[src/rtl/tx_sched_pkg.sv]
// Shared types and sizing helpers for the transmit frame scheduler.
package tx_sched_pkg;

    typedef enum logic [2:0] {
        IDLE,
        ARB,
        LOAD,
        FETCH,
        START,
        WAIT_DONE,
        FINISH,
        GAP
    } state_t;

    localparam int DEF_NUM_REQ         = 4;
    localparam int DEF_BYTES_PER_FRAME = 16;
    localparam int DEF_GAP_CYCLES      = 8;
    localparam int DEF_START_TIMEOUT   = 4096;

    // Width of a binary index selecting one of n items.
    function automatic int idx_width(input int n);
        return (n > 1) ? $clog2(n) : 1;
    endfunction

    // Width of a counter that must hold the value max_val itself.
    function automatic int cnt_width(input int max_val);
        return (max_val > 1) ? $clog2(max_val + 1) : 1;
    endfunction

endpackage

[src/rtl/rr_arbiter.sv]
// Round-robin arbiter: combinational search starting at a registered pointer,
// pointer advances past the winner when the caller commits the grant.
module rr_arbiter
    import tx_sched_pkg::*;
#(
    parameter  int NUM_REQ = DEF_NUM_REQ,
    localparam int IDX_W   = idx_width(NUM_REQ)
) (
    input  logic               clk,
    input  logic               rst_n,
    input  logic [NUM_REQ-1:0] req,
    input  logic               update,
    output logic               valid,
    output logic [NUM_REQ-1:0] winner_oh,
    output logic [IDX_W-1:0]   winner_idx
);

    logic [IDX_W-1:0] rr_ptr;
    logic [IDX_W-1:0] cand;

    // NOTE: every signal driven here gets a default first so no path leaves
    // it unassigned; otherwise synthesis infers a latch.
    always_comb begin
        valid      = 1'b0;
        winner_idx = '0;
        winner_oh  = '0;
        cand       = '0;
        for (int i = 0; i < NUM_REQ; i++) begin
            if (int'(rr_ptr) + i >= NUM_REQ) begin
                cand = IDX_W'(int'(rr_ptr) + i - NUM_REQ);
            end else begin
                cand = IDX_W'(int'(rr_ptr) + i);
            end
            if (!valid && req[cand]) begin
                valid      = 1'b1;
                winner_idx = cand;
            end
        end
        winner_oh[winner_idx] = valid;
    end

    always_ff @(posedge clk or negedge rst_n) begin
        if (!rst_n) begin
            rr_ptr <= '0;
        end else if (update && valid) begin
            rr_ptr <= (winner_idx == IDX_W'(NUM_REQ - 1)) ? '0 : winner_idx + 1'b1;
        end
    end

endmodule

[src/rtl/tx_frame_scheduler.sv]
// Shares one CRC/AES/PISO/UDR/UART_Tx transmit path between NUM_REQ frame
// sources: round-robin pick, then sequence a full frame byte by byte.
module tx_frame_scheduler
    import tx_sched_pkg::*;
#(
    parameter  int NUM_REQ         = DEF_NUM_REQ,
    parameter  int BYTES_PER_FRAME = DEF_BYTES_PER_FRAME,
    parameter  int GAP_CYCLES      = DEF_GAP_CYCLES,
    parameter  int START_TIMEOUT   = DEF_START_TIMEOUT,
    localparam int IDX_W           = idx_width(NUM_REQ),
    localparam int CNT_W           = cnt_width(BYTES_PER_FRAME),
    localparam int TMR_W           = cnt_width(START_TIMEOUT),
    localparam int GAP_W           = cnt_width(GAP_CYCLES)
) (
    input  logic               clk,
    input  logic               reset,
    input  logic [NUM_REQ-1:0] req,
    output logic [NUM_REQ-1:0] grant,
    output logic [IDX_W-1:0]   grant_idx,
    output logic               frame_done,
    output logic               frame_err,
    output logic               busy,
    output logic               piso_load,
    output logic               piso_hold,
    output logic               piso_reset,
    input  logic               piso_empty,
    output logic               udr_en,
    output logic               tx_en,
    output logic               tx_start,
    input  logic               tx_busy,
    input  logic               tx_done,
    output logic [CNT_W-1:0]   byte_cnt
);

    state_t             state;
    logic [TMR_W-1:0]   timer;
    logic [GAP_W-1:0]   gap_cnt;

    logic               busy_meta;
    logic               busy_sync;
    logic               done_meta;
    logic               done_sync;
    logic               done_prev;
    logic               done_rise;

    logic               arb_valid;
    logic [NUM_REQ-1:0] arb_oh;
    logic [IDX_W-1:0]   arb_idx;

    rr_arbiter #(
        .NUM_REQ (NUM_REQ)
    ) u_arb (
        .clk        (clk),
        .rst_n      (reset),
        .req        (req),
        .update     (state == ARB),
        .valid      (arb_valid),
        .winner_oh  (arb_oh),
        .winner_idx (arb_idx)
    );

    // tx_busy / tx_done come from the baud-rate txclk domain.
    // NOTE: sequential state uses non-blocking assignments so every flop
    // samples the pre-edge value, which is what makes the sync chain work.
    always_ff @(posedge clk or negedge reset) begin
        if (!reset) begin
            busy_meta <= 1'b0;
            busy_sync <= 1'b0;
            done_meta <= 1'b0;
            done_sync <= 1'b0;
            done_prev <= 1'b0;
        end else begin
            busy_meta <= tx_busy;
            busy_sync <= busy_meta;
            done_meta <= tx_done;
            done_sync <= done_meta;
            done_prev <= done_sync;
        end
    end

    assign done_rise = done_sync & ~done_prev;

    // All outputs are registered; pulses default low and are set on the
    // transition into the cycle where they must be seen.
    always_ff @(posedge clk or negedge reset) begin
        if (!reset) begin
            state      <= IDLE;
            grant      <= '0;
            grant_idx  <= '0;
            frame_done <= 1'b0;
            frame_err  <= 1'b0;
            busy       <= 1'b0;
            piso_load  <= 1'b0;
            piso_hold  <= 1'b1;
            piso_reset <= 1'b0;
            udr_en     <= 1'b0;
            tx_en      <= 1'b0;
            tx_start   <= 1'b0;
            byte_cnt   <= '0;
            timer      <= '0;
            gap_cnt    <= '0;
        end else begin
            frame_done <= 1'b0;
            frame_err  <= 1'b0;
            piso_load  <= 1'b0;
            piso_hold  <= 1'b1;
            piso_reset <= 1'b0;
            udr_en     <= 1'b0;

            case (state)
                IDLE: begin
                    if (|req) begin
                        busy  <= 1'b1;
                        state <= ARB;
                    end
                end

                ARB: begin
                    if (arb_valid) begin
                        grant     <= arb_oh;
                        grant_idx <= arb_idx;
                        byte_cnt  <= '0;
                        tx_en     <= 1'b1;
                        state     <= LOAD;
                    end else begin
                        busy  <= 1'b0;
                        state <= IDLE;
                    end
                end

                LOAD: begin
                    piso_load <= 1'b1;
                    state     <= FETCH;
                end

                // While piso_load is still high the block has not landed in
                // the PISO yet, so piso_empty is not meaningful this cycle.
                FETCH: begin
                    if (!piso_load) begin
                        if (piso_empty) begin
                            frame_err  <= 1'b1;
                            piso_reset <= 1'b1;
                            tx_en      <= 1'b0;
                            tx_start   <= 1'b0;
                            grant      <= '0;
                            grant_idx  <= '0;
                            gap_cnt    <= '0;
                            state      <= GAP;
                        end else begin
                            udr_en    <= 1'b1;
                            piso_hold <= 1'b0;
                            tx_start  <= 1'b1;
                            timer     <= '0;
                            state     <= START;
                        end
                    end
                end

                START: begin
                    if (busy_sync) begin
                        tx_start <= 1'b0;
                        state    <= WAIT_DONE;
                    end else if (timer == TMR_W'(START_TIMEOUT - 1)) begin
                        frame_err  <= 1'b1;
                        piso_reset <= 1'b1;
                        tx_en      <= 1'b0;
                        tx_start   <= 1'b0;
                        grant      <= '0;
                        grant_idx  <= '0;
                        gap_cnt    <= '0;
                        state      <= GAP;
                    end else begin
                        timer <= timer + 1'b1;
                    end
                end

                WAIT_DONE: begin
                    if (done_rise) begin
                        if (byte_cnt != CNT_W'(BYTES_PER_FRAME)) begin
                            byte_cnt <= byte_cnt + 1'b1;
                        end
                        if (byte_cnt == CNT_W'(BYTES_PER_FRAME - 1)) begin
                            tx_en      <= 1'b0;
                            frame_done <= 1'b1;
                            state      <= FINISH;
                        end else begin
                            state <= FETCH;
                        end
                    end
                end

                FINISH: begin
                    grant     <= '0;
                    grant_idx <= '0;
                    gap_cnt   <= '0;
                    state     <= GAP;
                end

                GAP: begin
                    if (gap_cnt == GAP_W'(GAP_CYCLES - 1)) begin
                        busy  <= 1'b0;
                        state <= IDLE;
                    end else begin
                        gap_cnt <= gap_cnt + 1'b1;
                    end
                end

                default: state <= IDLE;
            endcase
        end
    end

endmodule

[config.mk]
export PLATFORM = asap7
export DESIGN_NAME = tx_frame_scheduler
export DESIGN_NICKNAME = d
export VERILOG_FILES = /design/src/rtl/tx_sched_pkg.sv /design/src/rtl/rr_arbiter.sv /design/src/rtl/tx_frame_scheduler.sv
export SDC_FILE = /design/constraint.sdc
export NUM_CORES = 1
export LEC_CHECK = 0
export ABC_AREA = 1
export BUFFER_PORTS_ARGS = -buffer_cell BUFx2_ASAP7_75t_R
export CAP_MARGIN = 20
export CORE_MARGIN = 1
export CORE_UTILIZATION = 50
export CORNER = BC
export DETAILED_ROUTE_END_ITERATION = 8
export PLACE_DENSITY = 0.8
export SYNTH_ARGS = -nofsm -noshare
export SYNTH_HDL_FRONTEND = slang
export SYNTH_SLANG_ARGS = --single-unit
[constraint.sdc]
# times in ps, capacitances in fF
create_clock -name clk -period 240 [get_ports clk]
set_clock_uncertainty 20 [all_clocks]
set_input_delay 0 -clock clk [delete_from_list [all_inputs] [get_ports clk]]
set_output_delay 0 -clock clk [all_outputs]
set_load 2 [all_outputs]
==> flow_summary.json, run 1 <==
{
  "status": "finished, final reports clean",
  "fmax_ghz": 4.204,
  "max-cap-violations": 0,
  "synth.cell_area_sq_um": 44.37,
  "areaGrowthSynthToFinish_pct": 25.30,
  "wire_per_inst_microns": 1.481,
  "core_sq_um": 85.76,
  "synth-seq-cells": 46,
  "worstSkewPairLatency_ps": 43,
  "tritoncts": "built",
  "grt_pass1_wl_microns": 1339,
  "fin_area_sq_um": 55.59,
  "grt.overflow.total": 0,
  "ff2ff_path_depth": 11,
  "drcViolationCount": 0,
  "setup.worst_path.class": "register to register",
  "cp_slowest_cell": "DFFASRHQNx1",
  "synth_top_area_cell": "DFFASRHQNx1",
  "cts_buffer_depth": 2,
  "synth_flop_cell": "DFFASRHQNx1",
  "min_period_ps": 237.9,
  "die_h_microns": 11.42,
  "diodes": 0,
  "vias_per_cell": 5.886,
  "crit_path_end": "u_arb.rr_ptr[0]",
  "rsz0062_at_grt": "yes",
  "path_max_fanout": 4,
  "synth_cell_types": 30,
  "io_buffers": 28,
  "placed_area_sq_um": 51.10,
  "dp_slack_ps": -8.563,
  "gp_congestion": 0.5293,
  "yosys.area.top_type_share_pct": 39.30,
  "cp-start-kind": "register",
  "ys_top_cells_by_area": "DFFASRHQNx1 39%, NAND2x1 9.1%, OAI21x1 8.7%",
  "min_path_type": "primary input to register",
  "ir_worst_vdd_v": 0.009078,
  "initial_core_util_pct": 51.73,
  "die-area_sq_um": 130.4,
  "async_flop_share_pct": 100.0,
  "wl_microns": 794,
  "htree_levels": 2,
  "fin_tns_setup_ps": 0,
  "numCtsBuffers": 5,
  "drt_iter0_drc": 42,
  "p_leak_nw": 29.24,
  "dp_hpwl_microns": 596.8,
  "crit_start": "u_arb.rr_ptr[0]",
  "slew-limit-headroom_pct": 69.85,
  "r2r_start": "u_arb.rr_ptr[0]",
  "r2r_end": "u_arb.rr_ptr[0]",
  "nNetsFinal": 476,
  "synth-seq-area-share_pct": 39.30,
  "track_usage_pct": 7.635,
  "tightestPinTransition_ps": 96.47,
  "fin_ws_ps": 2.121,
  "drtAntennaViolNets": 0,
  "die_x_microns": 11.42,
  "postSynthAreaPerCell_sq_um": 0.1328,
  "slew_violations": 0,
  "clock-sinks": 46,
  "final-setup-viol-count": 0,
  "crit_path_end_kind": "register",
  "yosys_warnings": 1,
  "grt_max_degree": 30,
  "drive_above_1_share_pct": 36.11,
  "pwr_density_cell_nw_per_um2": 31520,
  "placementRows": 34,
  "clk_pin_slew_ps": 31,
  "reg2reg_setup_slack_ps": 2,
  "io-pin-count": 29,
  "min_period_over_period_pct": 99.12,
  "required_ps": 251,
  "crit_path_cell_trace": "BUFx6f -> BUFx4f -> AND2x4 -> NOR2x2 -> NAND2x1 -> NAND2x2 -> NOR2x2 -> NOR2x1 -> NOR2x2 -> NAND2x2 -> OA21x2",
  "vias": 3155,
  "cts_root_buf": "BUFx2",
  "hold_viol": 0,
  "synth_cells": 334,
  "crit_top_cell": "NOR2x2",
  "max_stage_delay_ps": 50,
  "drtPass1Iterations": 4,
  "arrival_ps": 249,
  "grt_pass1_vias": 3094
}
==> cells in the final DEF, fill, tap and decap left out, types with 10 or more instances in the layout <==
cell type,n
AND3x1,12
DFFASRHQNx1,46
INVx1,53
OAI21x1,33
AOI21x1,14
NAND2x2,20
NOR2x1,27
NAND2x1,40
TIEHIx1,46
OA21x2,11
NOR2x2,10
BUFx2,65
BUFx3,23
AO21x1,13
==> critical path, delay by kind of cell, from the launching register on <==
kind | cells | cell delay (ps)
buf+inv | 2 | 34
simple gates | 8 | 104
flops | 1 | 50
compound gates | 1 | 18
==> layer usage <==
layer	routed length [microns]	share of wire [%]	track usage, %	up-vias
M1	-	-	-	1265
M2	289	36	15.85	1733
M3	428	54	17.25	136
M4	58	7.3	1.984	21
M5	18	2.3	1.741	0
M6	0	0	0	0
M7	0	0	0	-
==> synthesized netlist by cell type, types with 7 or more instances <==
master,count
OAI21x1,33
AND3x1,12
AO21x1,13
DFFASRHQNx1,46
OA21x2,11
AOI21x1,14
INVx1,55
AND2x2,9
INVx2,7
NAND2x1,46
NOR2x1,28
NAND2x2,14
NOR2x2,9
==> worst min path at each step <==
stage          cells after the start  slack, ps         to    start
6_report                           8          2      tx_en   req[3]
5_1_grt                            8          3      tx_en   req[3]
4_1_cts                            8        0.4      tx_en   req[3]
3_5_place_dp                       1        -19  done_meta  tx_done
3_3_place_gp                       1        -19  busy_meta  tx_busy
2_1_floorplan                      0        -46  piso_hold    reset
==> through the flow <==
step / std cells / hold slack [ps] / utilization (%) / total power, mW
floorplan: 379 / -45.79 / - / 1.356
global placement: 486 / -18.92 / 59.59 / 1.493
detailed placement: 486 / -18.90 / 59.59 / 1.506
CTS: 528 / 0.3635 / 63.53 / 1.700
global route: 536 / 2.500 / 64.82 / 1.818
finish: 536 / 2.037 / 64.82 / 1.752
==> logic make-up after synthesis <==
logic type             Yosys count  share of synthesized area, %
AND/OR/NAND/NOR                131                         30.07
AO/OA/AOI/OAI                   80                         20.08
buffers and inverters           71                         8.643
flip-flops                      46                         39.30
XOR/XNOR                         5                         1.807
other                            1                       0.09859
==> flip-flops by register name, indices dropped and copies added (netlist names) <==
signal / flops
timer: 13
byte_cnt: 5
gap_cnt: 4
grant: 4
state: 3
grant_idx: 2
u_arb.rr_ptr: 2
busy: 1
busy_meta: 1
busy_sync: 1
done_meta: 1
done_prev: 1
done_sync: 1
frame_done: 1
piso_hold: 1
piso_load: 1
piso_reset: 1
tx_en: 1
tx_start: 1
udr_en: 1
==> cell type report <==
| class | count | area [sq um] |
|---|---|---|
| inverters | 65 | 3.120 |
| fillers | 443 | 30.17 |
| tie cells | 46 | 2.012 |
| repair buffers | 87 | 6.984 |
| clock buffers | 6 | 0.4374 |
| multi-input cells | 216 | 23.46 |
| well taps | 68 | 1.983 |
| flip-flops and latches | 46 | 17.44 |
| clock inverters | 2 | 0.1604 |
==> power by group <==
part           switching, mW  internal [mW]  leakage [nW]
Sequential            0.0565          0.318          4.95
Clock                 0.0968         0.0390         0.375
Combinational          0.741          0.501          23.9
Total                  0.894          0.858          29.2
==> repair_timing <==
action | in CTS | in global routing
resized for setup | 4 | 11
endpoints found under the setup margin | 14 | 19
setup buffers | 3 | 8
hold endpoints to repair | 60 | 0
hold buffers | 31 | 0
pin swaps | 6 | 9
Note: power is estimated with default switching activity, not from simulation.
==> run 2, diff against run 1 <==
--- a/config.mk
+++ b/config.mk
@@ -5,14 +5,14 @@
 export SDC_FILE = /design/constraint.sdc
 export NUM_CORES = 1
 export LEC_CHECK = 0
-export ABC_AREA = 1
+export ABC_AREA = 0
 export BUFFER_PORTS_ARGS = -buffer_cell BUFx2_ASAP7_75t_R
 export CAP_MARGIN = 20
 export CORE_MARGIN = 1
-export CORE_UTILIZATION = 50
+export CORE_UTILIZATION = 53
 export CORNER = BC
 export DETAILED_ROUTE_END_ITERATION = 8
-export PLACE_DENSITY = 0.8
+export PLACE_DENSITY = 0.84
 export SYNTH_ARGS = -nofsm -noshare
 export SYNTH_HDL_FRONTEND = slang
 export SYNTH_SLANG_ARGS = --single-unit
==> flow_summary.json, run 2 <==
{
  "cp-start-kind": "register",
  "placementRows": 31,
  "switching_share_pct": 43.57,
  "slew-limit-headroom_pct": 74.59,
  "dp_hpwl_microns": 484.7,
  "die_x_microns": 10.48,
  "routed-wl-m4_microns": 61,
  "cts_buffer_depth": 2,
  "slew_violations": 0,
  "min_path_type": "primary input to register",
  "tightestPinTransition_ps": 81.33,
  "areaGrowthSynthToFinish_pct": 25.89,
  "power.share.sequential_pct": 31.7,
  "ir_worst_vdd_v": 0.007028,
  "grt.overflow.total": 0,
  "rsz0062_at_grt": "no",
  "m2Wirelength_microns": 239,
  "status": "finished, final reports clean",
  "fin_tns_setup_ps": 0,
  "diodes": 0,
  "synth.cell_area_sq_um": 38.07,
  "path_max_fanout": 17,
  "fin_area_sq_um": 47.92,
  "synth_cell_types": 39,
  "drcViolationCount": 0,
  "pwr_density_cell_nw_per_um2": 27140,
  "cts_root_buf": "BUFx2",
  "ys_top_cells_by_area": "DFFASRHQNx1 46%, OAI21x1 5.8%, OA21x2 4.3%",
  "fill_cells": 348,
  "final-setup-viol-count": 0,
  "synth_cells": 262,
  "nNetsFinal": 395,
  "clk_pin_slew_ps": 27,
  "layout_commonest_cell": "BUFx2",
  "min_period_over_period_pct": 98.47,
  "synth-seq-cells": 46,
  "p_leak_nw": 24.20,
  "wire_per_inst_microns": 1.536,
  "die_h_microns": 10.48,
  "drtPass1Iterations": 2,
  "drtAntennaViolNets": 0,
  "setup.worst_path.class": "register to register",
  "htree_levels": 2,
  "fmax_ghz": 4.231,
  "max-cap-violations": 0,
  "synth_commonest_cells": "46 x DFFASRHQNx1, 37 x INVx1, 19 x OAI21x1, 16 x OA21x2, 16 x OR3x1",
  "synth_most_common_cell": "DFFASRHQNx1",
  "worstSkewPairLatency_ps": 40,
  "clkPwrFrac_pct": 9.4,
  "regMostFlops": "timer",
  "p_comb_share_pct": 58.9,
  "initial_core_util_pct": 53.99,
  "highest_layer": "M5",
  "hold_viol": 0,
  "wl_m3_microns": 370,
  "yosys_warnings": 1,
  "synth_flop_cell": "DFFASRHQNx1",
  "placed_area_sq_um": 44.70,
  "synth_top_area_cell": "DFFASRHQNx1",
  "required_ps": 247,
  "synth-seq-area-share_pct": 45.81,
  "postSynthAreaPerCell_sq_um": 0.1453,
  "internal_power_uw": 734.0,
  "min_period_ps": 236.3,
  "track_usage_pct": 7.885,
  "tritoncts": "built",
  "yosys.area.top_type_share_pct": 45.81,
  "arrival_ps": 243,
  "grt_pass1_vias": 2606,
  "async_flop_share_pct": 100.0,
  "top_regs": "timer x13, byte_cnt x5",
  "post-place-cells": 405,
  "grt_pass1_wl_microns": 1145,
  "io-pin-count": 29,
  "gp_congestion": 0.5347,
  "vias": 2838,
  "wl_microns": 688,
  "finalNonFillerCells": 448,
  "vias_per_cell": 6.335,
  "drt_iter0_drc": 45,
  "numCtsBuffers": 5,
  "switchingPower_uw": 566.7,
  "layout_common_cells": "70 x BUFx2, 46 x DFFASRHQNx1, 46 x TIEHIx1",
  "drive_above_1_share_pct": 37.05,
  "die-area_sq_um": 109.7,
  "grt_max_degree": 26,
  "clock-sinks": 46,
  "core_sq_um": 70.51,
  "io_buffers": 28,
  "largest_reg_flops": 13,
  "crit_path_end_kind": "register"
}
==> run 2: final timing paths <==
check                            from               to  slack, ps  depth (start not counted)
min reg2reg                 done_meta        done_sync         12                          1
max in group asynchronous       reset  u_arb.rr_ptr[0]        136                          7
min                        piso_empty           udr_en          3                          6
max reg2reg                  timer[6]        timer[10]          4                          6
max                          timer[6]        timer[10]          4                          6
min in group asynchronous       reset     grant_idx[1]          8                          6
==> run 2: cells by family after synthesis <==
group / share of synthesized area [%]
simple gates: 23.29
compound gates: 22.64
buf+inv: 7.315
flops: 45.81
xor+xnor: 0.8426
other cells: 0.1149
==> run 2: metal layers <==
metal	GRT usage [%]	vias up
M7	0	-
M6	0	0
M5	1.874	0
M4	2.241	22
M3	17.38	141
M2	16.75	1560
M1	-	1115
==> run 2: power by group through the flow <==
stage                     sequential (mW)  combinational, mW  clock [mW]
after CTS                           0.413              0.757       0.125
final                               0.413              0.766       0.122
after detailed placement            0.421              0.730           0
after global placement              0.418              0.723           0
after floorplan                     0.409              0.629           0
after global routing                0.418              0.798       0.133
==> run 2: area by class of cell <==
class	count	area, sq um	share of cell area, %
flip-flops and latches	46	17.44	36.39
repair buffers	84	6.605	13.78
inverters	38	1.677	3.499
multi-input cells	165	17.88	37.30
well taps	62	1.808	3.772
clock buffers	7	0.5103	1.065
tie cells	46	2.012	4.198
==> run 2: worst max-delay path, stage by stage, from the launching register on <==
cell         delay [ps]
DFFASRHQNx1          46
OR3x4                36
OR5x1                40
OAI22x1              16
BUFx6f               21
OR3x1                19
AND3x2               21
==> run 2: through the flow <==
step	util (%)	hold WS (ps)	power (mW)	setup WS, ps
6_report	67.97	2.915	1.301	3.662
5_1_grt	67.97	2.755	1.350	0.5301
4_1_cts	67.76	1.535	1.295	3.811
3_5_place_dp	63.40	-18.89	1.151	0.02846
3_3_place_gp	63.40	-18.96	1.141	3.182
2_1_floorplan	-	-45.79	1.038	-10.30
==> run 2: repair_timing <==
| item | CTS | global route |
|---|---|---|
| hold buffers | 35 | 0 |
| setup endpoints to repair | 5 | 8 |
| resized for setup | 1 | 1 |
| pin swaps | 0 | 1 |
| endpoints found under the hold margin | 63 | 0 |
| setup buffers | 0 | 1 |
==> run 3, diff against run 2 <==
--- a/config.mk
+++ b/config.mk
@@ -7,12 +7,11 @@
 export LEC_CHECK = 0
 export ABC_AREA = 0
 export BUFFER_PORTS_ARGS = -buffer_cell BUFx2_ASAP7_75t_R
-export CAP_MARGIN = 20
 export CORE_MARGIN = 1
 export CORE_UTILIZATION = 53
 export CORNER = BC
 export DETAILED_ROUTE_END_ITERATION = 8
-export PLACE_DENSITY = 0.84
+export PLACE_DENSITY = 0.77
 export SYNTH_ARGS = -nofsm -noshare
 export SYNTH_HDL_FRONTEND = slang
 export SYNTH_SLANG_ARGS = --single-unit
==> flow_summary.json, run 3 (synthesized netlist as in run 2, its figures left out) <==
{
  "status": "finished, final reports clean",
  "io-pin-count": 29,
  "ir_worst_vdd_v": 0.005652,
  "clk_pin_slew_ps": 28,
  "crit_path_end_kind": "register",
  "switching_share_pct": 43.16,
  "cp-start-kind": "register",
  "slew_violations": 0,
  "layout_commonest_cell": "BUFx2",
  "initial_core_util_pct": 53.99,
  "fmax_ghz": 4.287,
  "wire_per_inst_microns": 1.428,
  "drtPass1Iterations": 2,
  "diodes": 0,
  "io_buffers": 28,
  "track_usage_pct": 7.496,
  "gp_congestion": 0.5283,
  "required_ps": 248,
  "cp_slowest_cell": "DFFASRHQNx1",
  "clock-sinks": 46,
  "gr-max-usage-layer": "M2",
  "cts_root_buf": "BUFx2",
  "switchingPower_uw": 564.4,
  "dp_hpwl_microns": 487.3,
  "die-area_sq_um": 109.7,
  "max-cap-violations": 0,
  "min_period_over_period_pct": 97.19,
  "core_sq_um": 70.51,
  "power.share.sequential_pct": 31.3,
  "worstSkewPairLatency_ps": 40,
  "layout_common_cells": "68 x BUFx2, 46 x DFFASRHQNx1, 46 x TIEHIx1",
  "nNetsFinal": 396,
  "areaGrowthSynthToFinish_pct": 25.89,
  "arrival_ps": 241,
  "tritoncts": "built",
  "top_regs": "timer x13, byte_cnt x5",
  "grt.overflow.total": 0,
  "finalNonFillerCells": 449,
  "internal_power_uw": 743.1,
  "rsz0062_at_grt": "no",
  "grtUsagem3_pct": 15.74,
  "min_path_type": "primary input to register",
  "wl_microns": 641,
  "drive_above_1_share_pct": 36.95,
  "min_period_ps": 233.2,
  "p_leak_nw": 24.10,
  "crit_path_cell_trace": "OR3x4 -> OR5x1 -> BUFx3 -> NAND3x1 -> AO21x1 -> OA21x2",
  "pwr_density_cell_nw_per_um2": 27280,
  "p_comb_share_pct": 59.1,
  "max_stage_delay_ps": 46,
  "grt_max_degree": 25,
  "drcViolationCount": 0,
  "post-place-cells": 409,
  "regMostFlops": "timer",
  "m4_usage_pct": 2.278,
  "final-setup-viol-count": 0,
  "setup.worst_path.class": "register to register",
  "hold_viol": 0,
  "numCtsBuffers": 5,
  "grt_pass1_wl_microns": 1116,
  "clkPwrFrac_pct": 9.6,
  "placementRows": 31,
  "path_max_fanout": 6,
  "vias": 2829,
  "postCtsSetupRepairBufs": 0,
  "cts_buffer_depth": 2,
  "largest_reg_flops": 13,
  "drtAntennaViolNets": 0,
  "grtUsagem2_pct": 16.93,
  "p_total_mw": 1.308,
  "tightestPinTransition_ps": 76.71,
  "slew-limit-headroom_pct": 76.03,
  "drt_iter0_drc": 65,
  "vias_per_cell": 6.301,
  "die_x_microns": 10.48,
  "grt_pass1_vias": 2673,
  "htree_levels": 2,
  "fin_tns_setup_ps": 0,
  "die_h_microns": 10.48
}
[run 3: cell types whose count changed in the layout (fill, tap and decap cells not counted)]
cell	delta
BUFx6f	-1
BUFx3	+4
NAND2x1	+1
BUFx2	-2
NAND2x2	-1
[run 3: layout make-up]
class / count / area (sq um)
flip-flops and latches: 46 / 17.44
repair buffers: 85 / 6.663
inverters: 38 / 1.677
tie cells: 46 / 2.012
fillers: 380 / 22.58
well taps: 62 / 1.808
clock buffers: 7 / 0.5103
multi-input cells: 165 / 17.82
[run 3: repair_timing]
action                                 CTS  global route
setup endpoints to repair                0             5
endpoints found under the hold margin   63             0
hold buffers                            33             0
resized for setup                        0             1
[run 3: worst paths after layout]
check	startpoint	end	slack, ps	depth (start not counted)
max	timer[5]	state[0]	7	6
min	piso_empty	udr_en	2	6
max reg2reg	timer[5]	state[0]	7	6
min reg2reg	done_meta	done_sync	12	1
max in group asynchronous	reset	piso_hold	140	7
min in group asynchronous	reset	busy	10	7
[run 3: metal layers]
metal  part of all wire (%)  wire length (microns)  up-vias
M7                        0                      0        -
M2                       38                    241     1548
M6                        0                      0        0
M3                       51                    327      141
M4                      9.4                     60       23
M5                      1.9                     12        0
M1                        -                      -     1117
[run 3: worst max-delay path, delay by kind of cell, from the launching register on]
| kind | cells | cell delay, ps |
|---|---|---|
| AO/OA/AOI/OAI | 2 | 34 |
| buffers and inverters | 1 | 20 |
| flip-flops | 1 | 46 |
| AND/OR/NAND/NOR | 3 | 99 |
[run 3: power by group through the flow]
stage | registers, mW | clock network, mW | logic (mW)
3_3_place_gp | 0.416 | 0 | 0.743
3_5_place_dp | 0.418 | 0 | 0.747
5_1_grt | 0.416 | 0.135 | 0.807
4_1_cts | 0.410 | 0.127 | 0.770
2_1_floorplan | 0.409 | 0 | 0.629
6_report | 0.409 | 0.125 | 0.773
[run 3: metrics by stage]
| step | setup slack [ps] | hold slack [ps] | util [%] | instance area (sq um) |
|---|---|---|---|---|
| 3_5_place_dp | 8.491 | -18.89 | 63.81 | 44.99 |
| 2_1_floorplan | -10.30 | -45.79 | - | 40.04 |
| 4_1_cts | 4.303 | 0.7253 | 67.95 | 47.91 |
| 5_1_grt | 1.889 | 1.591 | 67.97 | 47.92 |
| 6_report | 6.750 | 2.192 | 67.97 | 47.92 |
| 3_3_place_gp | 9.691 | -18.96 | 63.81 | 44.99 |
